## src/rtl/ps2_scancode_rx.sv

```systemverilog
// ps2_scancode_rx: PS/2 keyboard frame receiver that folds E0/F0 prefixes into flags
// on a single held scan code, with parity, stop-bit and timeout error pulses.
module ps2_scancode_rx #(
    parameter int TIMEOUT_CYCLES = 50000
) (
    input  logic       clk,
    input  logic       reset,
    input  logic       ps2_clk,
    input  logic       ps2_dat,
    output logic [7:0] code,
    output logic [3:0] code_hi,
    output logic [3:0] code_lo,
    output logic       code_ext,
    output logic       code_break,
    output logic       code_valid,
    output logic       frame_err
);
    localparam int WW = $clog2(TIMEOUT_CYCLES);
    typedef enum logic [1:0] {IDLE, DATA, PARITY, STOP} state_t;
    state_t state, state_n;
    logic clk_m, clk_s, clk_d, dat_m, dat_s, fe, timeout;
    logic [2:0] bit_cnt;
    logic [7:0] shreg;
    logic acc, par_ok, ext_pend, brk_pend;
    logic [WW-1:0] wdog;
    assign fe = clk_d & ~clk_s;
    assign timeout = (state != IDLE) && (wdog == WW'(TIMEOUT_CYCLES - 1));
    assign code_hi = code[7:4];
    assign code_lo = code[3:0];
    always_comb begin
        state_n = state;
        if (timeout)
            state_n = IDLE;
        else if (fe)
            case (state)
                IDLE:    state_n = dat_s ? IDLE : DATA;
                DATA:    state_n = (bit_cnt == 3'd7) ? PARITY : DATA;
                PARITY:  state_n = STOP;
                default: state_n = IDLE;
            endcase
    end
    always_ff @(posedge clk) begin
        if (reset) begin
            // Idle bus level, so leaving reset never fakes a falling edge
            {clk_m, clk_s, clk_d, dat_m, dat_s} <= '1;
            state <= IDLE;
            bit_cnt <= '0;
            shreg <= '0;
            acc <= 1'b0;
            par_ok <= 1'b0;
            ext_pend <= 1'b0;
            brk_pend <= 1'b0;
            wdog <= '0;
            code <= '0;
            code_ext <= 1'b0;
            code_break <= 1'b0;
            code_valid <= 1'b0;
            frame_err <= 1'b0;
        end else begin
            {clk_m, clk_s, clk_d} <= {ps2_clk, clk_m, clk_s};
            {dat_m, dat_s} <= {ps2_dat, dat_m};
            state <= state_n;
            wdog <= (fe || state_n == IDLE) ? '0 : wdog + 1'b1;
            code_valid <= 1'b0;
            frame_err <= 1'b0;
            if (timeout) begin
                frame_err <= 1'b1;
                ext_pend <= 1'b0;
                brk_pend <= 1'b0;
            end else if (fe) begin
                case (state)
                    IDLE: begin
                        bit_cnt <= '0;
                        acc <= 1'b0;
                    end
                    DATA: begin
                        shreg <= {dat_s, shreg[7:1]};
                        acc <= acc ^ dat_s;
                        bit_cnt <= bit_cnt + 1'b1;
                    end
                    PARITY: par_ok <= acc ^ dat_s;
                    default: begin
                        if (dat_s && par_ok) begin
                            if (shreg == 8'hE0)
                                ext_pend <= 1'b1;
                            else if (shreg == 8'hF0)
                                brk_pend <= 1'b1;
                            else begin
                                code <= shreg;
                                code_ext <= ext_pend;
                                code_break <= brk_pend;
                                code_valid <= 1'b1;
                                ext_pend <= 1'b0;
                                brk_pend <= 1'b0;
                            end
                        end else begin
                            frame_err <= 1'b1;
                            ext_pend <= 1'b0;
                            brk_pend <= 1'b0;
                        end
                    end
                endcase
            end
        end
    end
endmodule

```

## config.mk

```make
export PLATFORM = asap7
export DESIGN_NAME = ps2_scancode_rx
export DESIGN_NICKNAME = d
export VERILOG_FILES = /design/src/rtl/ps2_scancode_rx.sv
export SDC_FILE = /design/constraint.sdc
export NUM_CORES = 1
export LEC_CHECK = 0
export BUFFER_PORTS_ARGS = -buffer_cell BUFx2_ASAP7_75t_R
export CAP_MARGIN = 0
export CELL_PAD_IN_SITES_DETAIL_PLACEMENT = 1
export CELL_PAD_IN_SITES_GLOBAL_PLACEMENT = 2
export CORE_MARGIN = 1
export CORE_UTILIZATION = 39
export CORNER = TC
export CTS_CLUSTER_SIZE = 16
export DETAILED_ROUTE_END_ITERATION = 8
export GPL_TIMING_DRIVEN = 0
export HOLD_SLACK_MARGIN = 2.0
export MAX_ROUTING_LAYER = M5
export PLACE_DENSITY_LB_ADDON = 0.15
export RECOVER_POWER = 100
export SKIP_CTS_REPAIR_TIMING = 1
export SYNTH_ARGS = -nofsm -noshare
export SYNTH_HDL_FRONTEND = slang
export SYNTH_SLANG_ARGS = --single-unit
```

## constraint.sdc

```tcl
# times in ps, capacitances in fF
create_clock -name clk -period 432 [get_ports clk]
set_input_delay 64.8 -clock clk [delete_from_list [all_inputs] [get_ports clk]]
set_output_delay 64.8 -clock clk [all_outputs]
set_load 0.5 [all_outputs]
```

# Word level (Yosys, flattened, before mapping)
# Cells that the tools add are included.
[totals]
mem_count = 0
register_bits = 50
latchBits = 0
mem_bits_ro = 0
ramBits = 0
[classes]
shifts = 0
addsub = 2
n_reduce_logical = 17
n_div = 0
eq_ne = 8
n_lt_le_gt_ge = 0
mul = 0
muxes = 18
n_bitwise = 9
[op_table]
columns = ["operator", "n"]
rows = [
  ["$add 16x1->16 const B", 1],
  ["$eq 16x16->1 const B", 1],
  ["$eq 8x8->1 const B", 2],
  ["$reduce_and 3->1", 5],
  ["$mux 1", 12],
  ["$reduce_or 8->1", 1],
  ["$not 1->1", 7],
  ["$mux 2", 3],
  ["$pmux 2 s3", 1],
  ["$pmux 3 s2", 1],
  ["$reduce_and 6->1", 1],
  ["$logic_not 2->1", 2],
  ["$reduce_bool 2->1", 2],
  ["$reduce_or 2->1", 2],
  ["$add 3x1->3 const B", 1],
  ["$eq 3x3->1 const B", 1],
  ["$ne 3x3->1 const B", 1],
  ["$reduce_or 3->1", 1],
  ["$eq 2x1->1 const B", 1],
  ["$eq 2x2->1 const B", 1],
  ["$logic_and 1x1->1", 2],
  ["$ne 2x2->1 const B", 1],
  ["$pmux 1 s2", 1],
  ["$and 1x1->1", 1],
  ["other kinds (2)", 2],
]

# Logic depth before layout (Yosys ltp)
# Gate-level depths: netlist (run 1).
[logic_depth]
word_depth = 8
mapped_depth = 8
depth_no_buf = 5

# Worst setup path after synthesis (run 1)
# Ideal clock, no wire load.
[synth_timing]
kind = "register -> register"
start = "register wdog[0]"
end = "register shreg[0]"
setup_ps = 20.2
synth_period_minus_slack_ps = 323.6
stages_incl_launch_ff = 7
arrival_time_ps = 303.4
path_buffers = 1
slack_ps = 108.4
cell_sequence = "DFFHQNx1 > OR4x2 > OR5x1 > OR3x1 > BUFx6f > NAND2x1 > OA211x2"
[synth_between]
elab_chain_len = 4
[synth_lines]
columns = ["element", "line_no", "text"]
rows = [
  ["from (decl)", "25", "logic [WW-1:0] wdog;"],
  ["from (signal assigned)", "63", "wdog <= (fe || state_n == IDLE) ? '0 : wdog + 1'b1;"],
  ["$eq 16x16->1", "27", "assign timeout = (state != IDLE) && (wdog == WW'(TIMEOUT_CYCLES - 1));"],
  ["$logic_and 1x1->1", "27", ""],
  ["$not 1->1 (no source line)", "-", ""],
  ["$reduce_and 3->1 (no source line)", "-", ""],
  ["to (signal assigned)", "77", "shreg <= {dat_s, shreg[7:1]};"],
  ["to (decl)", "23", "logic [7:0] shreg;"],
]
# Every way passes these cells.
# A chain may end at the register's enable or synchronous reset.

# Final worst setup path (run 1)
[layout_timing]
start = "register wdog[0]"
end = "register wdog[1]"
[layout_between]
elab_chain_len = 6
[layout_lines]
columns = ["element", "line_no", "text"]
rows = [
  ["$eq 16x16->1", "27", ""],
  ["$logic_and 1x1->1", "27", ""],
  ["$mux 2", "32", "if (timeout)"],
  ["$logic_not 2->1", "63", ""],
  ["$logic_or 1x1->1", "63", ""],
  ["$reduce_or 2->1 (no source line)", "-", ""],
]
# Several ways; a longest one is shown, not always the timed one.

==> run metrics, run 1 <==
total power between 200 and 250 uW; R2R Path Start wdog[0]; Worst VDD drop about 0.0015 V; vias in the first global route 2053; Seq/Total Area, Yosys 0.451; largest net degree at the start of global routing 14; slew margin rel. 0.792; grt ovf 0; Clock Skew between 5 and 6 ps; status completed; FMAX roughly 2.6 GHz; ANT nets after route 0; HPWL after detailed placement 406 um; top cell type's share of synthesized area 0.451; initial core utilization 0.400; worst setup path end wdog[1]; main area contributors after synthesis DFFHQNx1, OA211x2, NAND2x1; Site Rows 33; Power Density 5550 mW/mm^2; DR WL/cell around 1.6 um; via count roughly 2000; CTS tree built; crit path from wdog[0]; Final Instance Area 36.1 um^2; synthesized net count 248; Leak Pwr between 30 and 40 nW; Die H ~11 um; arrival time at the worst endpoint roughly 440 ps; die width about 11 um; storage element area between 10 and 15 um^2; share of cells above drive strength 1 0.387; Clock Latency Late Sink 57 ps; Sink Count 50; # DRC 0; Final Hold Fails 0; reg2reg setup slack ~51 ps; CTS buffer count 5; FF-to-FF path depth 7; setup violators final 0; TritonRoute pass-1 iters 2; Ys Warns 1; fin crit share 0.882; Core Box Area 80.8 um^2; Iter 0 DRT Violations between 50 and 60; commonest non-fill, non-tap cell in the layout DFFHQNx1; Bufs on Longest Clock Path 2; post-layout net count 278; Via density approximately 6.0; WS Path Type reg2reg; post-synthesis register bit count 50; Max-cap violations 0; Detailed Route WL between 500 and 600 um; Mapped Area between 30 and 40 um^2; Slew @ Worst Pin about 67 ps; Avg Synthesized Cell Area ~0.13 um^2; Die ar. roughly 120 um^2; unrepaired setup endpoints after global routing false; post-route minimum period between 300 and 400 ps; most frequent cells in the layout DFFHQNx1, BUFx2, INVx1, OA211x2, NAND2x1; root buffer cell BUFx2; area of the multi-input gates about 15 um^2; GRT Util Overall 0.0725; Cell variety after synth 29; Req. time, crit path 491 ps; count of port buffers added during placement 23; Fin Setup TNS 0 ps; H-tree Lvls 2; diode count 0; HP Class in2reg; Syn-to-layout area delta 11.5%; reg2reg end wdog[1]; Synth area leader DFFHQNx1; fillers 550; placed inst area 35.9 um^2; max-slew violations 0; final RePlAce weighted congestion between 0.5 and 0.6; clk slew on worst S/H paths 43 ps; first-pass GRT wire length between 800 and 900 um; CP startpoint kind flip-flop; Max Fanout on Critical Path 10; capturing element type of the critical path flip-flop; # IOs 24; synthesized netlist cell count 244
## through the flow
stage | util | setup WS [ps] | std cells | hold WS [ps]
2_1_floorplan | - | 108 | 244 | 45.7
3_3_place_gp | 0.445 | 88.3 | 333 | 45.9
3_5_place_dp | 0.445 | 86.5 | 333 | 46.2
4_1_cts | 0.451 | 81.1 | 340 | 21.3
5_1_grt | 0.446 | 36.6 | 340 | 18.7
6_report | 0.446 | 50.9 | 340 | 23.2
## Yosys cell counts (all sizes together)
master / n
XOR2: 4
XNOR2: 2
NOR3: 2
AO21: 12
DFFHQN: 50
INV: 35
OA21: 5
OA31: 1
AOI221: 1
BUF: 16
OA211: 22
AOI21: 5
OR3: 10
AND2: 11
OR4: 6
OR5: 4
AND4: 4
NOR2: 3
OR2: 11
NAND2: 19
OAI21: 5
AND3: 16
## metal layers
metal,GRT usage,up-vias,wire (um)
M6,-,0,0
M1,-,875,-
M5,0.0160,0,12
M2,0.117,1116,227
M4,0.0194,10,31
M3,0.118,43,260
M7,-,-,0
## critical path, cell delays in order, from the launching register on
cell and delay [ps]:
DFFHQNx1 75, OR4x1 61, OR5x1 68, OR3x1 34
BUFx2 31, AND4x1 41, BUFx2 41, AND2x2 28
## power breakdown
group          switching [mW]  internal, mW  total [mW]
Sequential           0.000667         0.136       0.137
Clock                  0.0417        0.0164      0.0582
Combinational         0.00283       0.00220     0.00505
## sequential cells by signal (all words and copies together) (netlist names)
signal      cells
code_ext        1
brk_pend        1
code            8
code_break      1
clk_m           1
dat_s           1
par_ok          1
acc             1
bit_cnt         3
state           2
ext_pend        1
dat_m           1
clk_d           1
shreg           8
frame_err       1
wdog           16
code_valid      1
clk_s           1
## area by class of cell
type	instances	area share
multi-input combinational	143	0.407
tap	66	0.0534
inverter	35	0.0425
buffer	16	0.0323
timing repair buffer	23	0.0465
sequential	50	0.404
clock buffer	7	0.0142
## worst min-delay path by stage
stage / cells past startpoint / end / slack [ps] / from
after floorplan: 1 / clk_s / 46 / clk_m
after global placement: 1 / dat_s / 46 / dat_m
after detailed placement: 1 / clk_s / 46 / clk_m
after CTS: 2 / dat_m / 21 / ps2_dat
after global routing: 2 / dat_m / 19 / ps2_dat
final: 2 / dat_m / 23 / ps2_dat
## logic make-up (layout without fill, tap and decap cells)
kind of cell              count (synthesis)  after routing  share of synthesized area
and+or+nand+nor                          86             86                      0.250
AOI/OAI and AO/OA                        51             51                      0.177
buffers and inverters                    51             81                     0.0929
DFF                                      50             50                      0.451
xor gates and xnor gates                  6              6                     0.0298
No activity file was read; power rests on OpenSTA's default activity.
==> inputs of run 2 (changes only) <==
Clock period 432 ps to 430 ps, I/O delays scaled along.
==> run 2 against run 1 <==
Net effect: cell count stayed put; critical path depth stayed put; first-iteration DRC count stayed put; critical endpoint is now code[0]; design area is 0.12% higher; global-route usage stayed put; clock-buffer cell count stayed put; maximum frequency is 1.2% higher.
==> run metrics, run 2 (synthesis gave the netlist of run 1 again) <==
status completed; Final Instance Area 36.1 um^2 (+0.12%); GRT Util Overall 0.0725 (unchanged); Final Hold Fails 0 (unchanged); flip-flop count of the largest register after layout 16 (unchanged); # IOs 24 (unchanged); Leak Pwr 35.3 nW (+0.38%); setup slack after layout 53.4 ps (+2.52 ps); HPWL after detailed placement 406 um (unchanged); ANT nets after route 0 (unchanged); Die ar. 123 um^2 (unchanged); initial core utilization 0.400 (unchanged); placed inst area 35.9 um^2 (unchanged); setup violators final 0 (unchanged); CP startpoint kind flip-flop; count of port buffers added during placement 23 (unchanged); Req. time, crit path 488 ps (-2 ps); final RePlAce weighted congestion 0.540 (unchanged); post-route minimum period 377 ps (-4.52 ps); max-slew violations 0 (unchanged); HP Class in2reg; unrepaired setup endpoints after global routing false; Bufs on Longest Clock Path 2 (unchanged); slew margin rel. 0.791 (about the same); hold slack 22.8 ps (-0.384 ps); die width 11.1 um (unchanged); Die H 11.1 um (unchanged); Sink Count 50 (unchanged); Max Fanout on Critical Path 10 (unchanged); vias in the first global route 2053 (unchanged); most frequent cells in the layout DFFHQNx1, BUFx2, INVx1, OA211x2, NAND2x1; root buffer cell BUFx2; post-layout net count 278 (unchanged); FMAX 2.66 GHz (+1.2%); total power 201 uW (+0.50%); WS Path Type reg2reg; commonest non-fill, non-tap cell in the layout DFFHQNx1; diode count 0 (unchanged); # DRC 0 (unchanged); clk slew on worst S/H paths 43 ps (about the same); CTS buffer count 5 (unchanged); Core Box Area 80.8 um^2 (unchanged); Clock Latency Late Sink 57 ps (about the same); Max-cap violations 0 (unchanged); grt ovf 0 (unchanged); CTS tree built; DR WL/cell 1.56 um (+0.19%); arrival time at the worst endpoint 435 ps (-5 ps); fin crit share 0.876 (-0.00641); Largest Register wdog; share of cells above drive strength 1 0.387 (unchanged); Worst VDD drop 0.00150 V (+0.55%); Site Rows 33 (unchanged); via count 2047 (+0.15%); Slew @ Worst Pin 66.8 ps (+0.105 ps); capturing element type of the critical path flip-flop; biggest registers after layout wdog x16, code x8, shreg x8; largest net degree at the start of global routing 14 (unchanged); Place WS 84.5 ps (-2.00 ps); Power Density 5570 mW/mm^2 (+0.38%); Fin Setup TNS 0 ps (unchanged); TritonRoute pass-1 iters 2 (unchanged); Syn-to-layout area delta 11.6%; first-pass GRT wire length 892 um (unchanged); Detailed Route WL 531 um (+0.19%); Clock Skew 5.12 ps (+0.0569 ps); Iter 0 DRT Violations 55 (unchanged); Via density 6.02 (+0.15%); H-tree Lvls 2 (unchanged)
==> run 2: cell types whose count changed in the layout (fill, tap and decap cells not counted) <==
cell,delta
BUFx2,-1
BUFx4f,+1
==> run 2: per-stage QoR <==
step	util	instances
6_report	0.447	340
5_1_grt	0.447	340
4_1_cts	0.451	340
3_5_place_dp	0.445	333
3_3_place_gp	0.445	333
2_1_floorplan	-	244
==> run 2: routing by layer <==
metal / routed length, um / part of all wire / vias up / track usage
M7: 0 / 0 / - / -
M3: 260 / 0.49 / 44 / 0.118
M2: 228 / 0.43 / 1118 / 0.117
M6: 0 / 0 / 0 / -
M5: 12 / 0.023 / 0 / 0.0160
M1: - / - / 875 / -
M4: 30 / 0.056 / 10 / 0.0194
==> run 2: path summary, 6_finish.rpt <==
path / startpoint / end / slack [ps] / cells past startpoint
worst max-delay path: wdog[0] / code[0] / 53 / 7
worst min-delay path: reset / bit_cnt[2] / 23 / 2
worst max register to register: wdog[0] / code[0] / 53 / 7
worst min register to register: clk_m / clk_s / 44 / 1
==> run 2: layout make-up <==
| class | instances | area, um^2 |
|---|---|---|
| inverter | 35 | 1.53 |
| timing repair buffer | 23 | 1.68 |
| clock buffer | 7 | 0.510 |
| buffer | 16 | 1.21 |
| tap | 66 | 1.92 |
| fill | 552 | 44.7 |
| multi-input combinational | 143 | 14.7 |
| sequential | 50 | 14.6 |
==> run 2: power by group <==
group | total (mW) | internal, mW | switching, mW
clock | 0.0585 | 0.0165 | 0.0420
sequential | 0.137 | 0.137 | 0.000668
combinational | 0.00509 | 0.00222 | 0.00285
total | 0.201 | 0.156 | 0.0455
==> run 2: worst max-delay path: stages, from the launching register on <==
cell	delay, ps
DFFHQNx1	75
OR4x1	61
OR5x1	68
OR3x1	34
BUFx2	31
BUFx2	42
AO21x1	29
OA211x2	34
==> inputs of run 3 (changes only) <==
Settings changed: MAX_ROUTING_LAYER M5 to unset.
==> run 3 against run 2 <==
Net effect: critical endpoint unchanged; clock-buffer cell count unchanged; sequential share of layout area unchanged; wire length increased by 0.19%; design area unchanged; cell count did not move; largest cell class unchanged; register-to-register slack barely moved.
==> run metrics, run 3 (synthesis gave the netlist of run 1 again) <==
status completed; reg2reg setup slack 54 ps (about the same); die width 11.1 um (unchanged); # IOs 24 (unchanged); DR WL/cell 1.56 um (+0.19%); Inst Count DP 333 (unchanged); Psw 45.6 uW (+0.20%); most frequent cells in the layout DFFHQNx1, BUFx2, INVx1, OA211x2, NAND2x1; root buffer cell BUFx2; CP startpoint kind flip-flop; Slew @ Worst Pin 66.9 ps (+0.130 ps); Iter 0 DRT Violations 55 (unchanged); FF-to-FF path depth 7 (unchanged); M3 wire length 258 um (-0.77%); post-layout net count 278 (unchanged); commonest non-fill, non-tap cell in the layout DFFHQNx1; GR Util M4 0.0207 (+0.00131); wire length on M2 226 um (-0.88%); via count 2048 (+0.049%); Clock Skew 5.69 ps (+0.564 ps); clk slew on worst S/H paths 44 ps (about the same); WL M4 34 um (+13%); Req. time, crit path 488 ps (about the same); M3 GRT Util 0.117 (-0.000252); Detailed Route WL 532 um (+0.19%); Final Hold Fails 0 (unchanged); ANT nets after route 0 (unchanged); Die H 11.1 um (unchanged); CTS buffer count 5 (unchanged); capturing element type of the critical path flip-flop; GRT Util Overall 0.0558 (-0.0168); count of port buffers added during placement 23 (unchanged); Clock Latency Late Sink 57 ps (about the same); worst hold start reset; unrepaired setup endpoints after global routing false; Final Instance Area 36.1 um^2 (unchanged); Leak Pwr 35.3 nW (unchanged); post-layout util 0.447 (unchanged); initial core utilization 0.400 (unchanged); grt ovf 0 (unchanged); Max Fanout on Critical Path 10 (unchanged); CTS tree built; placed inst area 35.9 um^2 (unchanged); R2R Path Start wdog[0]; Site Rows 33 (unchanged); Syn-to-layout area delta 11.6% (unchanged); FMAX 2.66 GHz (about the same); Core Box Area 80.8 um^2 (unchanged); Combinational Power Share 0.025 (about the same); Sink Count 50 (unchanged); share of cells above drive strength 1 0.387 (unchanged); setup violators final 0 (unchanged); WS Path Type reg2reg; Sw Share 0.227 (+0.000359); max-slew violations 0 (unchanged); largest net degree at the start of global routing 14 (unchanged); diode count 0 (unchanged); Largest Register wdog; clock power share 0.291 (about the same); total power 201 uW (about the same); # DRC 0 (unchanged); Worst VDD drop 0.00150 V (-0.44%); flip-flop count of the largest register after layout 16 (unchanged); H-tree Lvls 2 (unchanged); reg2reg end code[0]; first-pass GRT wire length 893 um (+0.11%); Die ar. 123 um^2 (unchanged); Worst Hold Depth 2 (unchanged); HPWL after detailed placement 406 um (unchanged); Internal Pwr Total 156 uW (about the same); Via density 6.02 (about the same); final RePlAce weighted congestion 0.511 (-5.3%); M2 Resource Use GR 0.116 (-0.000889); hold slack 22.0 ps (-0.823 ps); biggest registers after layout wdog x16, code x8, shreg x8; Power Density 5570 mW/mm^2 (about the same); TritonRoute pass-1 iters 2 (unchanged); post-route minimum period 376 ps (-0.196 ps); arrival time at the worst endpoint 434 ps (about the same); fin crit share 0.875 (about the same); fillers 552 (unchanged); setup slack after layout 53.6 ps (+0.196 ps); Post-Layout Cell Count 340 (unchanged); Flop pwr share 0.683 (about the same); HP Class in2reg; Bufs on Longest Clock Path 2 (unchanged); Max-cap violations 0 (unchanged); Place WS 84.5 ps (+0.0742 ps); vias in the first global route 2052 (-0.049%); most crowded layer after global routing M3; hold endpoint bit_cnt[2]; Fin Setup TNS 0 ps (unchanged); slew margin rel. 0.791 (about the same)
run 3: cell counts in the layout (fill, tap and decap cells not counted):
No cell type changed its count.
run 3: worst max-delay path by stage:
stage | startpoint | endpoint | slack [ps] | cells after the start
2_1_floorplan | wdog[0] | shreg[0] | 106 | 6
3_3_place_gp | wdog[0] | wdog[13] | 86 | 7
3_5_place_dp | wdog[0] | wdog[1] | 85 | 7
4_1_cts | wdog[0] | wdog[1] | 79 | 7
5_1_grt | wdog[0] | code[0] | 42 | 7
6_report | wdog[0] | code[0] | 54 | 7
run 3: area by class of cell:
class                   count  area, um^2  share of cell area
multi-input cells         143        14.7               0.406
flip-flops and latches     50        14.6               0.404
well taps                  66        1.92              0.0533
repair buffers             23        1.68              0.0464
inverters                  35        1.53              0.0424
plain buffers              16        1.21              0.0335
clock buffers               7       0.510              0.0141
run 3: critical path, stage by stage, from the launching register on:
cell,delay [ps]
DFFHQNx1,75
OR4x1,61
OR5x1,68
OR3x1,34
BUFx2,31
BUFx2,42
AO21x1,29
OA211x2,34
run 3: power by group through the flow:
stage	Clock (mW)	Sequential, mW	Combinational, mW
6_report	0.0586	0.137	0.00510
5_1_grt	0.0629	0.137	0.00543
4_1_cts	0.0597	0.137	0.00518
3_5_place_dp	0	0.144	0.00516
3_3_place_gp	0	0.144	0.00514
2_1_floorplan	0	0.144	0.00389
run 3: per-layer routing:
metal | vias to the layer above | share of wire
M1 | 875 | -
M2 | 1117 | 0.42
M3 | 46 | 0.48
M4 | 10 | 0.064
M5 | 0 | 0.023
M6 | 0 | 0
M7 | - | 0
